==> config.mk <==
export PLATFORM = ihp-sg13g2
export DESIGN_NAME = qdma_2908
export DESIGN_NICKNAME = d
export VERILOG_FILES = /design/src/rtl/qdma_2908.sv
export SDC_FILE = /design/constraint.sdc
export NUM_CORES = 1
export LEC_CHECK = 0
export BUFFER_PORTS_ARGS = -buffer_cell sg13g2_buf_2
export CORE_ASPECT_RATIO = 1.4
export CORE_MARGIN = 20
export CORE_UTILIZATION = 58
export CTS_BUF_LIST = sg13g2_buf_8
export CTS_CLUSTER_DIAMETER = 40
export DETAILED_ROUTE_END_ITERATION = 6
export GPL_TIMING_DRIVEN = 0
export HOLD_SLACK_MARGIN = 0.06
export PLACE_DENSITY = 0.83
export SYNTH_ARGS = -nofsm -noshare
export SYNTH_HDL_FRONTEND = slang
export SYNTH_SLANG_ARGS = --single-unit
==> constraint.sdc <==
create_clock -name clk -period 1.9 [get_ports clk]
set_input_delay 0.285 -clock clk [delete_from_list [all_inputs] [get_ports clk]]
set_output_delay 0.285 -clock clk [all_outputs]
set_load 0.01 [all_outputs]
==> src/rtl/qdma_2908.sv <==
// QBUS DMA master for the Am2908 board: arbitrates with TDMR/RDMG/TSACK and runs one
// DATI or DATO per grant, steering the qctl_2908 transceivers through the dma_* strobes.
module qdma_2908 #(
  parameter int ADDR_DESKEW = 3,
  parameter int ADDR_HOLD   = 2,
  parameter int DATA_DESKEW = 2,
  parameter int RD_SETTLE   = 4,
  parameter int TIMEOUT     = 200
) (
  input  logic        clk,
  input  logic        reset,
  input  logic        req,
  input  logic        req_write,
  input  logic [21:0] req_addr,
  input  logic [15:0] req_wdata,
  output logic        ack,
  output logic        nxm,
  output logic [15:0] rdata,
  input  logic [15:0] dal_in,
  input  logic        RDMG,
  output logic        TDMGO,
  output logic        TDMR,
  output logic        TSACK,
  input  logic        RSYNC,
  input  logic        RRPLY,
  output logic        TSYNC,
  output logic        TDIN,
  output logic        TDOUT,
  output logic        dma_assert_dal,
  output logic [21:0] dma_dal,
  output logic        dma_twtbt,
  output logic        dma_daltx,
  output logic        dma_dalst,
  output logic        dma_dalbe
);

  localparam int CW = 8;
  localparam int TW = $clog2(TIMEOUT + 1);

  typedef enum logic [3:0] {
    IDLE, REQ, BUSWAIT, ADDR, AHOLD, WDATA, XFER, RSETTLE, WHOLD, TAIL, RELEASE
  } state_t;

  state_t state, state_d;

  logic [1:0] rdmg_sync, rsync_sync, rrply_sync;
  logic s_rdmg, s_rsync, s_rrply;

  logic [CW-1:0] cnt, cnt_d;
  logic [TW-1:0] tmo, tmo_d;
  logic          wr, wr_d;
  logic [21:0]   addr, addr_d;
  logic [15:0]   wdata, wdata_d;
  logic [15:0]   rbuf, rbuf_d;
  logic          nxm_flag, nxm_flag_d;

  logic tdmgo_d, tdmr_d, tsack_d, tsync_d, tdin_d, tdout_d;
  logic assert_d, twtbt_d, daltx_d, dalst_d, dalbe_d;
  logic [21:0] dal_d;
  logic ack_d, nxm_d;
  logic [15:0] rdata_d;

  logic addr_lsb_unused;
  assign addr_lsb_unused = req_addr[0];

  assign s_rdmg  = rdmg_sync[1];
  assign s_rsync = rsync_sync[1];
  assign s_rrply = rrply_sync[1];

  // Bus inputs arrive from other masters' clock domains.
  always_ff @(posedge clk) begin
    if (reset) begin
      rdmg_sync  <= '0;
      rsync_sync <= '0;
      rrply_sync <= '0;
    end else begin
      rdmg_sync  <= {rdmg_sync[0], RDMG};
      rsync_sync <= {rsync_sync[0], RSYNC};
      rrply_sync <= {rrply_sync[0], RRPLY};
    end
  end

  always_ff @(posedge clk) begin
    if (reset) begin
      state          <= IDLE;
      cnt            <= '0;
      tmo            <= '0;
      wr             <= 1'b0;
      addr           <= '0;
      wdata          <= '0;
      rbuf           <= '0;
      nxm_flag       <= 1'b0;
      TDMGO          <= 1'b0;
      TDMR           <= 1'b0;
      TSACK          <= 1'b0;
      TSYNC          <= 1'b0;
      TDIN           <= 1'b0;
      TDOUT          <= 1'b0;
      dma_assert_dal <= 1'b0;
      dma_dal        <= '0;
      dma_twtbt      <= 1'b0;
      dma_daltx      <= 1'b0;
      dma_dalst      <= 1'b0;
      dma_dalbe      <= 1'b0;
      ack            <= 1'b0;
      nxm            <= 1'b0;
      rdata          <= '0;
    end else begin
      state          <= state_d;
      cnt            <= cnt_d;
      tmo            <= tmo_d;
      wr             <= wr_d;
      addr           <= addr_d;
      wdata          <= wdata_d;
      rbuf           <= rbuf_d;
      nxm_flag       <= nxm_flag_d;
      TDMGO          <= tdmgo_d;
      TDMR           <= tdmr_d;
      TSACK          <= tsack_d;
      TSYNC          <= tsync_d;
      TDIN           <= tdin_d;
      TDOUT          <= tdout_d;
      dma_assert_dal <= assert_d;
      dma_dal        <= dal_d;
      dma_twtbt      <= twtbt_d;
      dma_daltx      <= daltx_d;
      dma_dalst      <= dalst_d;
      dma_dalbe      <= dalbe_d;
      ack            <= ack_d;
      nxm            <= nxm_d;
      rdata          <= rdata_d;
    end
  end

  always_comb begin
    state_d    = state;
    cnt_d      = cnt;
    tmo_d      = tmo;
    wr_d       = wr;
    addr_d     = addr;
    wdata_d    = wdata;
    rbuf_d     = rbuf;
    nxm_flag_d = nxm_flag;
    tdmgo_d    = 1'b0;
    tdmr_d     = TDMR;
    tsack_d    = TSACK;
    tsync_d    = TSYNC;
    tdin_d     = TDIN;
    tdout_d    = TDOUT;
    assert_d   = dma_assert_dal;
    dal_d      = dma_dal;
    twtbt_d    = dma_twtbt;
    daltx_d    = dma_daltx;
    dalst_d    = dma_dalst;
    dalbe_d    = dma_dalbe;
    ack_d      = 1'b0;
    nxm_d      = nxm;
    rdata_d    = rdata;

    case (state)
      IDLE: begin
        tdmgo_d = s_rdmg && !req;
        // req is still high in the ack cycle; it belongs to the finished transfer.
        if (req && !ack) begin
          wr_d       = req_write;
          addr_d     = {req_addr[21:1], 1'b0};
          wdata_d    = req_wdata;
          nxm_flag_d = 1'b0;
          tdmr_d     = 1'b1;
          state_d    = REQ;
        end
      end
      REQ: begin
        if (s_rdmg) begin
          tdmr_d  = 1'b0;
          tsack_d = 1'b1;
          state_d = BUSWAIT;
        end
      end
      BUSWAIT: begin
        if (!s_rsync && !s_rrply) begin
          assert_d = 1'b1;
          daltx_d  = 1'b1;
          dal_d    = addr;
          twtbt_d  = wr;
          cnt_d    = '0;
          state_d  = ADDR;
        end
      end
      ADDR: begin
        cnt_d = cnt + 1'b1;
        if (cnt == CW'(0)) begin
          dalst_d = 1'b1;
        end else if (cnt == CW'(1)) begin
          dalbe_d = 1'b1;
        end else if (cnt == CW'(ADDR_DESKEW + 1)) begin
          tsync_d = 1'b1;
          cnt_d   = '0;
          state_d = AHOLD;
        end
      end
      AHOLD: begin
        cnt_d = cnt + 1'b1;
        if (cnt == CW'(ADDR_HOLD - 1)) begin
          cnt_d = '0;
          if (wr) begin
            // Drop the strobe so the data load below is a fresh rising edge.
            twtbt_d = 1'b0;
            dal_d   = {6'b0, wdata};
            dalst_d = 1'b0;
            state_d = WDATA;
          end else begin
            dalbe_d  = 1'b0;
            dalst_d  = 1'b0;
            daltx_d  = 1'b0;
            assert_d = 1'b0;
            twtbt_d  = 1'b0;
            dal_d    = '0;
            tdin_d   = 1'b1;
            tmo_d    = '0;
            state_d  = XFER;
          end
        end
      end
      WDATA: begin
        cnt_d   = cnt + 1'b1;
        dalst_d = (cnt == CW'(0));
        if (cnt == CW'(DATA_DESKEW)) begin
          tdout_d = 1'b1;
          tmo_d   = '0;
          cnt_d   = '0;
          state_d = XFER;
        end
      end
      XFER: begin
        tmo_d = tmo + 1'b1;
        if (s_rrply) begin
          cnt_d = '0;
          if (wr) begin
            tdout_d = 1'b0;
            state_d = WHOLD;
          end else begin
            state_d = RSETTLE;
          end
        end else if (tmo == TW'(TIMEOUT - 1)) begin
          tdin_d     = 1'b0;
          tdout_d    = 1'b0;
          assert_d   = 1'b0;
          dal_d      = '0;
          twtbt_d    = 1'b0;
          daltx_d    = 1'b0;
          dalst_d    = 1'b0;
          dalbe_d    = 1'b0;
          nxm_flag_d = 1'b1;
          state_d    = TAIL;
        end
      end
      RSETTLE: begin
        cnt_d = cnt + 1'b1;
        if (cnt == CW'(RD_SETTLE - 1)) begin
          rbuf_d  = dal_in;
          tdin_d  = 1'b0;
          state_d = TAIL;
        end
      end
      WHOLD: begin
        cnt_d = cnt + 1'b1;
        if (cnt == CW'(1)) begin
          dalbe_d  = 1'b0;
          dalst_d  = 1'b0;
          daltx_d  = 1'b0;
          assert_d = 1'b0;
          dal_d    = '0;
          state_d  = TAIL;
        end
      end
      TAIL: begin
        if (!s_rrply) begin
          tsync_d = 1'b0;
          state_d = RELEASE;
        end
      end
      RELEASE: begin
        tsack_d = 1'b0;
        ack_d   = 1'b1;
        nxm_d   = nxm_flag;
        if (!nxm_flag && !wr) rdata_d = rbuf;
        state_d = IDLE;
      end
      default: state_d = IDLE;
    endcase
  end

endmodule

### Word level (Yosys, flattened, before mapping)

Index checks and enable logic that the tools add are counted.

* register bits after elaboration: 131
* bits in latches: 0
* memory bits (writable): 0
* bits in read-only memories: 0
* bits of input ports: 61
* output and inout port bits: 51
* word-level logic and storage cells: 179
* memories: 0

* $add $sub $neg: 2
* multiply operators: 0
* div/mod/pow operators: 0
* $lt $le $gt $ge: 0
* equal/unequal tests: 35
* shifts and indexed selects: 0
* mux-type cells: 72
* bitwise operators: 1
* reductions and logical operators: 44

Operators by type and width (number)
* $mux 22: 5
* $pmux 22 s4: 1
* $mux 8: 10
* $mux 4: 14
* $pmux 8 s6: 1
* $pmux 4 s10: 1
* $ne 2x2->1 const B: 17
* $mux 1: 27
* $pmux 8 s3: 1
* $add 8x1->8 const B: 2
* $eq 4x3->1 const B: 4
* $eq 8x2->1 const B: 2
* $mux 16: 1
* $reduce_and 5->1: 3
* $eq 4x4->1 const B: 3
* $pmux 1 s4: 3
* $reduce_and 12->1: 1
* $reduce_and 4->1: 3
* $reduce_and 6->1: 2
* $reduce_bool 4->1: 3
* $pmux 1 s2: 5
* $reduce_bool 2->1: 5
* $reduce_bool 3->1: 3
* $eq 4x2->1 const B: 2
* 19 further kinds: 35

### Logic depth before layout (Yosys ltp)

Gate-level depths: netlist of the first run.

* depth after elaboration: 5
* depth in mapped cells: 11
* mapped depth without buffers: 6

### Worst setup path before layout of the first run

No wires, ideal clock.

* path type: flip-flop to flip-flop
* from: register cnt[3]
* to: register dma_dal[20]
* setup time: 122 ps
* data arrival time: 1422 ps
* data required time: 1778 ps
* path slack: 356 ps
* cell stages (with the launch flop): 11
* path buffers: 4
* clock period less this slack: 1544 ps
* path through: dfrbpq_1 -> buf_8 -> nor4_2 -> nand3_1 -> buf_4 -> a221oi_1 -> and3_1 -> buf_8 -> buf_16 -> mux2_2 -> nor2_1

* longest elaborated chain between the ends: 3
* elaborated cells between the ends (all ways): 4
* those cells by class: 3 x eq/ne; 1 x reduce/logical

Ends and longest elaborated chain
* start, declared: line 49 `logic [CW-1:0] cnt, cnt_d;`
* start signal, assigned: line 110 `cnt <= cnt_d;`
* $eq 8x1->1 *: line 204, 268
* $ne 2x2->1 (no source line)
* $reduce_and 6->1 (no source line) *
* end signal, assigned: line 124 `dma_dal <= dal_d;`
* end, declared: line 30 `output logic [21:0] dma_dal,`

Every way passes the cells marked *; elsewhere a longest branch is shown, timed or not.
A chain may end at the register's enable or synchronous reset.

### Worst setup path after layout of the first run

* from: register state[3]
* to: register dma_dal[20]

* longest elaborated chain between the ends: 3
* elaborated cells between the ends (all ways): 12
* those cells by class: 9 x eq/ne; 1 x mux; 2 x reduce/logical

Ends and longest elaborated chain
* start, declared: line 44 `state_t state, state_d;`
* start signal, assigned: line 109 `state <= state_d;`
* $eq 4x3->1 (tied with other cells): line 160 `case (state)`
* $reduce_bool 4->1 (no source line) / $ne 2x2->1 (equally long branches)
* $reduce_and 6->1 (no source line)

Parallel ways exist; a longest one is shown, timed or not.

==> implementation parameters, run 1 <==
Parameter                              Value

Power
  Share of total power in sequential cells    slightly below 50%
  Cell internal pwr    6.64 mW
  Switching power total    1.92 mW
  Cell area power density    about 560 nW/um^2
  Peak supply drop    roughly 6.5 mV
  Static leakage    roughly 380 nW
  Share of total power consumed by net switching    22.4%
  Combinational power share    approximately 18%
  Portion of total power attributed to the clock network    32.8%

Synth
  Distinct cell type count after synthesis    33
  Ranking of synthesized cells by area    dfrbpq_1 (54%), nand2_1 (11%), a21oi_1 (7.7%)
  Seq/Total Area, Yosys    a little over half
  Primary flip-flop cell chosen by synthesis mapping    dfrbpq_1
  Area share of the largest cell type after synthesis    between 50 and 60%
  Post-synth top area cell    dfrbpq_1
  Post-synthesis cell area    11900 um^2
  Dominant cell by count in the synthesized netlist    nand2_1
  Register bit count reported by yosys    about 130
  Average cell area after synthesis    16.2 um^2
  Mapped Cells    734
  Synth cell count leaders    nand2_1 (180), dfrbpq_1 (131), a21oi_1 (101), nor2_1 (55), buf_1 (42)
  Synth warn    1

Floorplanning
  Floorplan die width    around 160 um
  Number of core rows    44
  Area of the die    roughly 34000 um^2
  Total I/O pin count    about 110
  Die Y-Extent    approximately 210 um
  Effective utilization at floorplan    between 50 and 60%
  Core area    ~20000 um^2
  # Taps    0

Timing
  FMAX    554 MHz
  Shortest clock period the worst path allows after layout    1.81 ns
  Final max-slew violation count    0
  Final hold violation count    0
  Max-slew headroom    87.1%
  Fin worst setup slack    ~0.093 ns
  Pins over their fanout limit    1
  Worst-case clock skew    about 0.0082 ns
  RSZ-0062 raised after global routing    false
  Final setup violation count    0
  Portion of the clock cycle consumed by the worst path in the final layout    a little over nine tenths
  Worst Tran Pin Value    0.323 ns

Drt
  Wire length after detailed routing    between 20 and 30 mm
  Metal4 wire length    2.45 mm
  Post-route Metal2 wirelength    between 15 and 20 mm
  Number of remaining DRC errors    0
  Length of routed Metal3 wiring    just over 10 mm
  Starting DRT DRC Count    575
  Top sig layer    Metal5
  Post-detailed-route via-to-cell ratio    roughly 6
  Routed WL per cell    25.8 um
  Vias post-DR    roughly 6400
  DRT antenna net count    0
  TritonRoute pass-1 iters    4

Worst setup path
  Worst-case reg-to-reg path depth    14
  Setup crit end kind    flip-flop
  Worst setup path startpoint    state[3]
  Crit path DAT    roughly 2.0 ns
  Largest fanout on the critical path    8
  Critical path startpoint category    flip-flop
  Setup crit end    dma_dal[20]
  Critical path required time    around 2.1 ns
  Crit Path Category    reg2reg
  Capture point of the worst reg-to-reg path    dma_dal[20]
  Worst r2r src    state[3]
  Reg2reg setup slack    0.09 ns

Finish
  Number of filler instances in the final layout    902
  Share of post-route cells with drive strength above 1    19.2%
  Final Non-Filler Cells    about 1100
  Area grow syn2layout    29.7%
  Antenna cell count    0
  Net count, final    1134

Global route
  Maximum number of pins on one net before global-route repair    17
  First-pass GRT wire length    between 40 and 50 mm
  Vias in the first global route    between 6000 and 7000
  Initial antenna violation count    0
  Global Route Usage Sum    about 11%
  Overflow left after global routing    0

Clock tree
  Number of H-tree branching levels    5
  Clock tree from TritonCTS    done
  Total clock buffers created by CTS    49
  CTS Sinks    approximately 130
  Clock buffer depth    3
  Source-to-sink clock delay at the later pin of the worst-skew pair    around 0.3 ns
  Library cell used as clock root buffer    buf_8
  Reg clk slew, reported paths    ~0.03 ns

Place
  # port buffers    between 100 and 150
  Post-DP HPWL    ~21 mm
  Placement Setup Slack    -0.209 ns
  RD Place Congestion    between 0.5 and 0.6
  Placed Cells    between 1000 and 1500

Status
  Violations in the final reports    fanout limit
  Outcome    complete, but fails checks

Job
  Max-cap violation count    0

Hold path
  Worst Hold Class    in2reg
## worst max-delay path: stages, from the launching register on
cell      delay (ns)
dfrbpq_1        0.19
buf_8           0.08
buf_2           0.11
or2_1           0.09
buf_1           0.09
buf_2           0.15
nor2_2          0.05
o21ai_1         0.04
buf_2           0.15
and3_1          0.16
buf_8           0.11
buf_16          0.07
buf_2           0.13
mux2_2          0.20
nor2_1          0.05
## final cells by class
type                            count  area [um^2]  area share [%]
Buffer                             63          689            4.48
Sequential cell                   131         6420            41.7
Timing Repair Buffer              158         1360            8.86
Clock buffer                       49         1160            7.51
Inverter                           21          114           0.743
Clock inverter                      3         16.3           0.106
Tie cell                          131          951            6.18
Multi-Input combinational cell    518         4680            30.4
## registers in the layout (all words and copies together), names as in the netlist, 2 cells and up
signal and count:
addr 21, cnt 8, dma_dal 22, rbuf 16, rdata 16, rdmg_sync 2, rrply_sync 2, rsync_sync 2
state 4, tmo 8, wdata 16
## metal layers
metal	up-vias	track usage, %
Metal5	-	0
Metal4	4	1.13
Metal3	346	14.1
Metal2	2869	31.2
Metal1	3143	-
## per-stage QoR
step                TNS (ns)  cell area, um^2  hold slack, ns  total power, mW  util, %
finish                     0            15400           0.140             8.56     76.8
global route               0            15400           0.120             8.87     76.8
detailed placement     -3.64            14100           0.248             5.71     70.4
CTS                        0            15300           0.125             8.53     76.5
floorplan                  0            12800           0.246             5.19        -
global placement           0            13800           0.248             5.60     68.9
## worst min path at each step
stage | cells after the start | endpoint | start
global placement | 1 | rdmg_sync[1] | rdmg_sync[0]
global route | 2 | rrply_sync[0] | RRPLY
detailed placement | 1 | rsync_sync[1] | rsync_sync[0]
CTS | 2 | rdmg_sync[0] | RDMG
floorplan | 1 | rdmg_sync[1] | rdmg_sync[0]
finish | 2 | rdmg_sync[0] | RDMG
## power groups by stage
stage / Sequential, mW / Combinational, mW / Clock [mW]
after floorplan: 4.25 / 0.937 / 0
after global placement: 4.26 / 1.35 / 0
after detailed placement: 4.27 / 1.45 / 0
after CTS: 4.24 / 1.48 / 2.81
after global routing: 4.25 / 1.66 / 2.95
final: 4.24 / 1.52 / 2.81
## timing repair
action	CTS	global route
hold buffers	0	0
endpoints found under the setup margin	42	42
resized for setup	10	10
cloned	0	0
pin swaps	1	2
setup buffers	1	4
## kinds of logic (layout without fill, tap and decap cells)
family	after synthesis	in the layout	share of synthesized area, %
flops	131	131	54.1
buf+inv	84	294	6.74
other cells	1	131	0.0611
compound gates	159	159	13.5
xor+xnor	4	4	0.489
mux	8	8	1.31
simple gates	347	347	23.8
## cells in the final DEF, fill, tap and decap left out, types with 4 or more instances in the layout
cell and n:
nor3_1 29, a21o_1 4, nand4_1 7, buf_4 6
and3_1 4, a22oi_1 9, xor2_1 4, inv_1 24
o21ai_1 21, buf_8 57, nor2_2 4, buf_2 127
mux2_2 6, nand3b_1 5, nand3_1 14, tiehi 131
a221oi_1 24, a21oi_1 101, nor2b_1 14, nand2b_1 8
or3_1 5, dfrbpq_1 131, buf_1 78, nor2_1 51
nand2_1 179, and2_1 13
Power figures use the tool's default switching activity.
==> run 2, diff against run 1 <==
- clock period: 1.9 -> 1.7 ns (I/O delays scaled with it)
==> run 2 against run 1 <==
Compared with the run above: first-iteration DRC count is 9.4% lower; clock power grew 12%; critical path depth fell by 1; core utilization up 1.3 points; sequential power grew 12%; the flow still finishes with violations (fanout limit); critical endpoint unchanged; largest cell class unchanged.
==> implementation parameters, run 2 (synthesis results as in run 1) <==
Parameter                              Value

Global route
  Vias in the first global route    6015 (+0.20%)
  Maximum number of pins on one net before global-route repair    17 (unchanged)
  First-pass GRT wire length    42.5 mm (+0.58%)
  Overflow left after global routing    0 (unchanged)
  Initial antenna violation count    0 (unchanged)
  Global Route Usage Sum    11.1% (+0.061 points)

Worst setup path
  Setup crit end kind    flip-flop
  Critical path required time    1.87 ns (-0.20 ns)
  Crit Path Category    reg2reg
  Capture point of the worst reg-to-reg path    dma_dal[20]
  Crit path DAT    1.84 ns (-0.14 ns)
  Reg2reg setup slack    0.03 ns (-0.07 ns)
  Largest fanout on the critical path    8 (unchanged)
  Critical path startpoint category    flip-flop
  Worst r2r src    state[3]
  Worst-case reg-to-reg path depth    13 (-1)

Clock tree
  Library cell used as clock root buffer    buf_8
  Number of H-tree branching levels    5 (unchanged)
  Source-to-sink clock delay at the later pin of the worst-skew pair    0.31 ns (about the same)
  CTS Sinks    131 (unchanged)
  Post-cts hold buffer count    0 (unchanged)
  Reg clk slew, reported paths    0.03 ns (about the same)
  Clock tree from TritonCTS    done
  Clock buffer depth    3 (unchanged)
  Total clock buffers created by CTS    49 (unchanged)

Timing
  Shortest clock period the worst path allows after layout    1.67 ns (-0.134 ns)
  FMAX    598 MHz (+8.0%)
  Portion of the clock cycle consumed by the worst path in the final layout    98.4% (+3.3 points)
  Final max-slew violation count    0 (unchanged)
  Worst-case clock skew    0.0151 ns (+0.00691 ns)
  Max-slew headroom    86.8% (-0.35 points)
  Final setup violation count    0 (unchanged)
  Final hold violation count    0 (unchanged)
  Worst Tran Pin Value    0.332 ns (+0.00883 ns)
  Pins over their fanout limit    1 (unchanged)
  Setup Total Neg Slack    0 ns (unchanged)
  Fin worst setup slack    0.0270 ns (-0.0663 ns)

Floorplanning
  Floorplan die width    161 um (unchanged)
  # Taps    0 (unchanged)
  Total I/O pin count    112 (unchanged)
  Area of the die    33700 um^2 (unchanged)
  Number of core rows    44 (unchanged)
  Core area    20000 um^2 (unchanged)
  Die Y-Extent    209 um (unchanged)
  Effective utilization at floorplan    59.2% (unchanged)

Finish
  Most common library cell in the layout ignoring fill and taps    nand2_1
  Flip-flop count of the largest register after layout    22 (unchanged)
  Area grow syn2layout    31.8%
  Net count, final    1151 (+1.5%)
  Largest register by flop count    dma_dal
  Finished Cell Area    15600 um^2 (+1.6%)
  Share of post-route cells with drive strength above 1    20.1% (+0.89 points)
  Largest registers    dma_dal x22, addr x21
  Final core utilization    78.1% (+1.3 points)
  Antenna cell count    0 (unchanged)
  Most frequent cells in the layout    nand2_1 (177), tiehi (131), dfrbpq_1 (129)

Place
  # port buffers    109 (unchanged)
  Placement Setup Slack    -0.409 ns (-0.200 ns)
  RD Place Congestion    0.551 (unchanged)
  Area of placed instances    14100 um^2 (unchanged)
  Post-DP HPWL    21.2 mm (unchanged)

Power
  Static leakage    376 nW (-0.82%)
  Portion of total power attributed to the clock network    32.3% (-0.5 points)
  Share of total power consumed by net switching    22.8% (+0.31 points)
  Combinational power share    19.0% (+1.3 points)
  Share of total power in sequential cells    48.7% (-0.8 points)
  Switching power total    2.22 mW (+15%)
  Peak supply drop    7.29 mV (+13%)
  Final Power    9.73 mW (+14%)
  Cell area power density    622 nW/um^2 (+12%)
  Cell internal pwr    7.52 mW (+13%)

Job
  Max-cap violation count    0 (unchanged)

Drt
  Vias post-DR    6497 (+2.1%)
  TritonRoute pass-1 iters    5 (+1)
  Starting DRT DRC Count    521 (-9.4%)
  DRT antenna net count    0 (unchanged)
  Number of remaining DRC errors    0 (unchanged)
  Routed WL per cell    26.3 um (+1.9%)
  Wire length after detailed routing    28.7 mm (+3.5%)
  Post-detailed-route via-to-cell ratio    5.96 (+0.53%)

Hold path
  Worst Hold Depth    2 (unchanged)
  Hold Crit Endpoint    rdmg_sync[0]
  Worst Hold Class    in2reg
  Startpoint of the lowest-slack hold path    RDMG

Status
  Outcome    complete, but fails checks
  Violations in the final reports    fanout limit
run 2: metal layers:
metal,global-route usage (%),wire length [um]
Metal2,31.4,15800
Metal3,14.1,10300
Metal4,1.15,2520
Metal5,0,32
run 2: how the worst max path moves through the flow:
stage	start	endpoint	slack, ns
after detailed placement	state[3]	dma_dal[20]	-0.41
after global routing	state[3]	dma_dal[15]	-0.04
after CTS	state[3]	wdata[0]	0.005
final	state[3]	dma_dal[20]	0.03
after global placement	cnt[3]	dma_dal[20]	-0.04
after floorplan	cnt[3]	dma_dal[20]	0.16
run 2: worst max-delay path: stages, from the launching register on:
cell and delay (ns):
dfrbpq_1 0.19, buf_8 0.08, buf_2 0.11, or2_1 0.13, buf_8 0.11, nor2_2 0.07
o21ai_1 0.05, buf_2 0.12, and3_1 0.15, buf_8 0.10, buf_16 0.07, buf_4 0.12
mux2_2 0.19, nor2_1 0.07
run 2: cell type report:
type	count	area, um^2
sequential	131	6420
clock buffer	49	1160
timing repair buffer	177	1600
fill	850	4390
clock inverter	3	16.3
tie	131	951
multi-input combinational	518	4690
inverter	21	114
buffer	61	695
run 2: power groups by stage:
stage,clock (mW),combinational (mW),sequential [mW]
after floorplan,0,1.05,4.75
after global placement,0,1.51,4.76
after detailed placement,0,1.62,4.77
after CTS,3.15,1.70,4.74
after global routing,3.30,2.00,4.76
final,3.14,1.85,4.74
run 2: stage by stage:
| stage | hold WS [ns] | cells |
|---|---|---|
| after floorplan | 0.246 | 864 |
| after global placement | 0.248 | 973 |
| after detailed placement | 0.248 | 1016 |
| after CTS | 0.0951 | 1074 |
| after global routing | 0.0846 | 1091 |
| final | 0.113 | 1091 |
run 2: timing repair:
item,in CTS,in global routing
endpoints found under the setup margin,73,57
setup buffers,7,17
resized for setup,27,20
pin swaps,4,14
==> run 3, diff against run 2 <==
- CORE_ASPECT_RATIO: 1.4 -> 0.8
- CTS_CLUSTER_SIZE: not set -> 7
==> run 3 against run 2 <==
Compared with the run above: the flow still finishes with violations (fanout limit); global-route usage fell by 0.11 points; power is essentially flat; register-to-register slack better by 0.02 ns; sequential power hardly changed; non-clock buffer count rose by 5; flip-flop and latch count is the same; wire length is 1.3% lower; critical path depth shrank 2; count of clock-buffer cells in the layout unchanged; sequential share of layout area is 0.29 points lower; critical path type unchanged; critical endpoint is now dma_dal[13].
==> implementation parameters, run 3 (synthesis results as in run 1) <==
Parameter                              Value

Status
  Outcome    complete, but fails checks
  Violations in the final reports    fanout limit

Finish
  Largest registers    dma_dal x22, addr x21
  Flip-flop count of the largest register after layout    22 (unchanged)
  Final Non-Filler Cells    1096 (+0.46%)
  Antenna cell count    0 (unchanged)
  Net count, final    1156 (+0.43%)
  Largest register by flop count    dma_dal
  Finished Cell Area    15700 um^2 (+0.66%)
  Final core utilization    79.2% (+1.1 points)
  Most frequent cells in the layout    nand2_1 (176), dfrbpq_1 (131), tiehi (131)
  Most common library cell in the layout ignoring fill and taps    nand2_1
  Share of post-route cells with drive strength above 1    20.2% (+0.091 points)
  Area grow syn2layout    32.6%

Timing
  Final max-slew violation count    0 (unchanged)
  Portion of the clock cycle consumed by the worst path in the final layout    97.0% (-1.4 points)
  Post-Route Hold Slack    0.110 ns (-0.00322 ns)
  Fin worst setup slack    0.0504 ns (+0.0234 ns)
  Setup Total Neg Slack    0 ns (unchanged)
  Worst Tran Pin Value    0.298 ns (-0.0341 ns)
  Shortest clock period the worst path allows after layout    1.65 ns (-0.0234 ns)
  Final hold violation count    0 (unchanged)
  FMAX    606 MHz (+1.4%)
  RSZ-0062 raised after global routing    true
  Max-slew headroom    88.1% (+1.4 points)
  Final setup violation count    0 (unchanged)
  Pins over their fanout limit    1 (unchanged)
  Worst-case clock skew    0.00684 ns (-0.00825 ns)

Worst setup path
  Critical path required time    1.87 ns (about the same)
  Crit path DAT    1.82 ns (-0.02 ns)
  Setup crit end kind    flip-flop
  Critical path startpoint category    flip-flop
  Crit Path Category    reg2reg
  Largest fanout on the critical path    8 (unchanged)

Clock tree
  CTS Sinks    131 (unchanged)
  Library cell used as clock root buffer    buf_8
  Clock tree from TritonCTS    done
  Number of H-tree branching levels    5 (unchanged)
  Total clock buffers created by CTS    49 (unchanged)
  Post-cts hold buffer count    0 (unchanged)
  Reg clk slew, reported paths    0.02 ns (about the same)
  Source-to-sink clock delay at the later pin of the worst-skew pair    0.30 ns (about the same)
  Clock buffer depth    3 (unchanged)

Floorplanning
  Core area    19900 um^2 (-0.80%)
  Floorplan die width    200 um (+24%)
  # Taps    0 (unchanged)
  Area of the die    33600 um^2 (-0.27%)
  Effective utilization at floorplan    59.7% (+0.48 points)
  Total I/O pin count    112 (unchanged)
  Die Y-Extent    168 um (-20%)
  Number of core rows    33 (-25%)

Power
  Combinational power share    19.3% (+0.3 points)
  Static leakage    370 nW (-1.4%)
  Switching power total    2.20 mW (-0.78%)
  Share of total power consumed by net switching    22.6% (-0.20 points)
  Cell area power density    619 nW/um^2 (-0.57%)
  Final Power    9.74 mW (about the same)
  Cell internal pwr    7.54 mW (+0.34%)
  Peak supply drop    7.41 mV (+1.6%)
  Share of total power in sequential cells    48.6% (about the same)
  Portion of total power attributed to the clock network    32.1% (-0.2 points)

Drt
  DRT antenna net count    0 (unchanged)
  Routed WL per cell    25.8 um (-1.7%)
  Vias post-DR    6300 (-3.0%)
  TritonRoute pass-1 iters    4 (-1)
  Length of routed Metal3 wiring    12.5 mm (+22%)
  Wire length after detailed routing    28.3 mm (-1.3%)
  Post-route Metal2 wirelength    14.0 mm (-12%)
  Metal4 wire length    1.64 mm (-35%)
  Starting DRT DRC Count    279 (-46%)
  Number of remaining DRC errors    0 (unchanged)
  Post-detailed-route via-to-cell ratio    5.75 (-3.5%)

Job
  Max-cap violation count    0 (unchanged)

Place
  Area of placed instances    14100 um^2 (about the same)
  RD Place Congestion    0.544 (-1.2%)
  Placement Setup Slack    -0.381 ns (+0.0280 ns)
  Placed Cells    1017 (+0.098%)
  Post-DP HPWL    20.6 mm (-3.3%)
  # port buffers    109 (unchanged)

Global route
  Maximum number of pins on one net before global-route repair    17 (unchanged)
  Vias in the first global route    6240 (+3.7%)
  Global Route Usage Sum    11.0% (-0.11 points)
  Initial antenna violation count    0 (unchanged)
  Overflow left after global routing    0 (unchanged)
  First-pass GRT wire length    42.5 mm (about the same)

Hold path
  Worst Hold Class    in2reg
-- run 3: power by group through the flow --
| stage | combinational, mW | sequential (mW) | clock (mW) |
|---|---|---|---|
| after detailed placement | 1.61 | 4.76 | 0 |
| after global placement | 1.49 | 4.75 | 0 |
| after CTS | 1.70 | 4.73 | 3.12 |
| after floorplan | 1.05 | 4.75 | 0 |
| after global routing | 2.04 | 4.76 | 3.28 |
| final | 1.88 | 4.74 | 3.12 |
-- run 3: worst paths after layout --
check / start / end / slack (ns) / cells after the start
worst max-delay path: cnt[3] / dma_dal[13] / 0.05 / 11
worst min-delay path: RRPLY / rrply_sync[0] / 0.11 / 2
worst max register to register: cnt[3] / dma_dal[13] / 0.05 / 11
worst min register to register: rdmg_sync[0] / rdmg_sync[1] / 0.26 / 1
-- run 3: per-layer routing --
layer	vias up	part of all wire [%]	GRT usage, %
Metal3	273	44	18.3
Metal2	2826	49	26.3
Metal5	-	0.60	0.116
Metal4	11	5.8	0.184
Metal1	3190	-	-
-- run 3: cell type report --
type,count,area [um^2]
fill,815,4130
buffer,63,726
sequential,131,6420
inverter,21,114
tie,131,951
clock inverter,3,16.3
multi-input combinational,518,4720
clock buffer,49,1160
timing repair buffer,180,1650
-- run 3: critical path: stages (launching register included) --
cell and delay [ns]:
dfrbpq_1 0.17, buf_8 0.08, nor4_2 0.19, nand3_1 0.13, buf_4 0.11, a221oi_1 0.19, nand3_1 0.17, buf_8 0.12
buf_16 0.07, buf_16 0.07, a221oi_1 0.13, nor3_1 0.09
-- run 3: timing repair --
item,CTS,global route
gates resized for setup,26,27
setup buffers,7,20
endpoints found under the hold margin,0,0
endpoints found under the setup margin,63,45
cloned,0,0
pin swaps,3,8
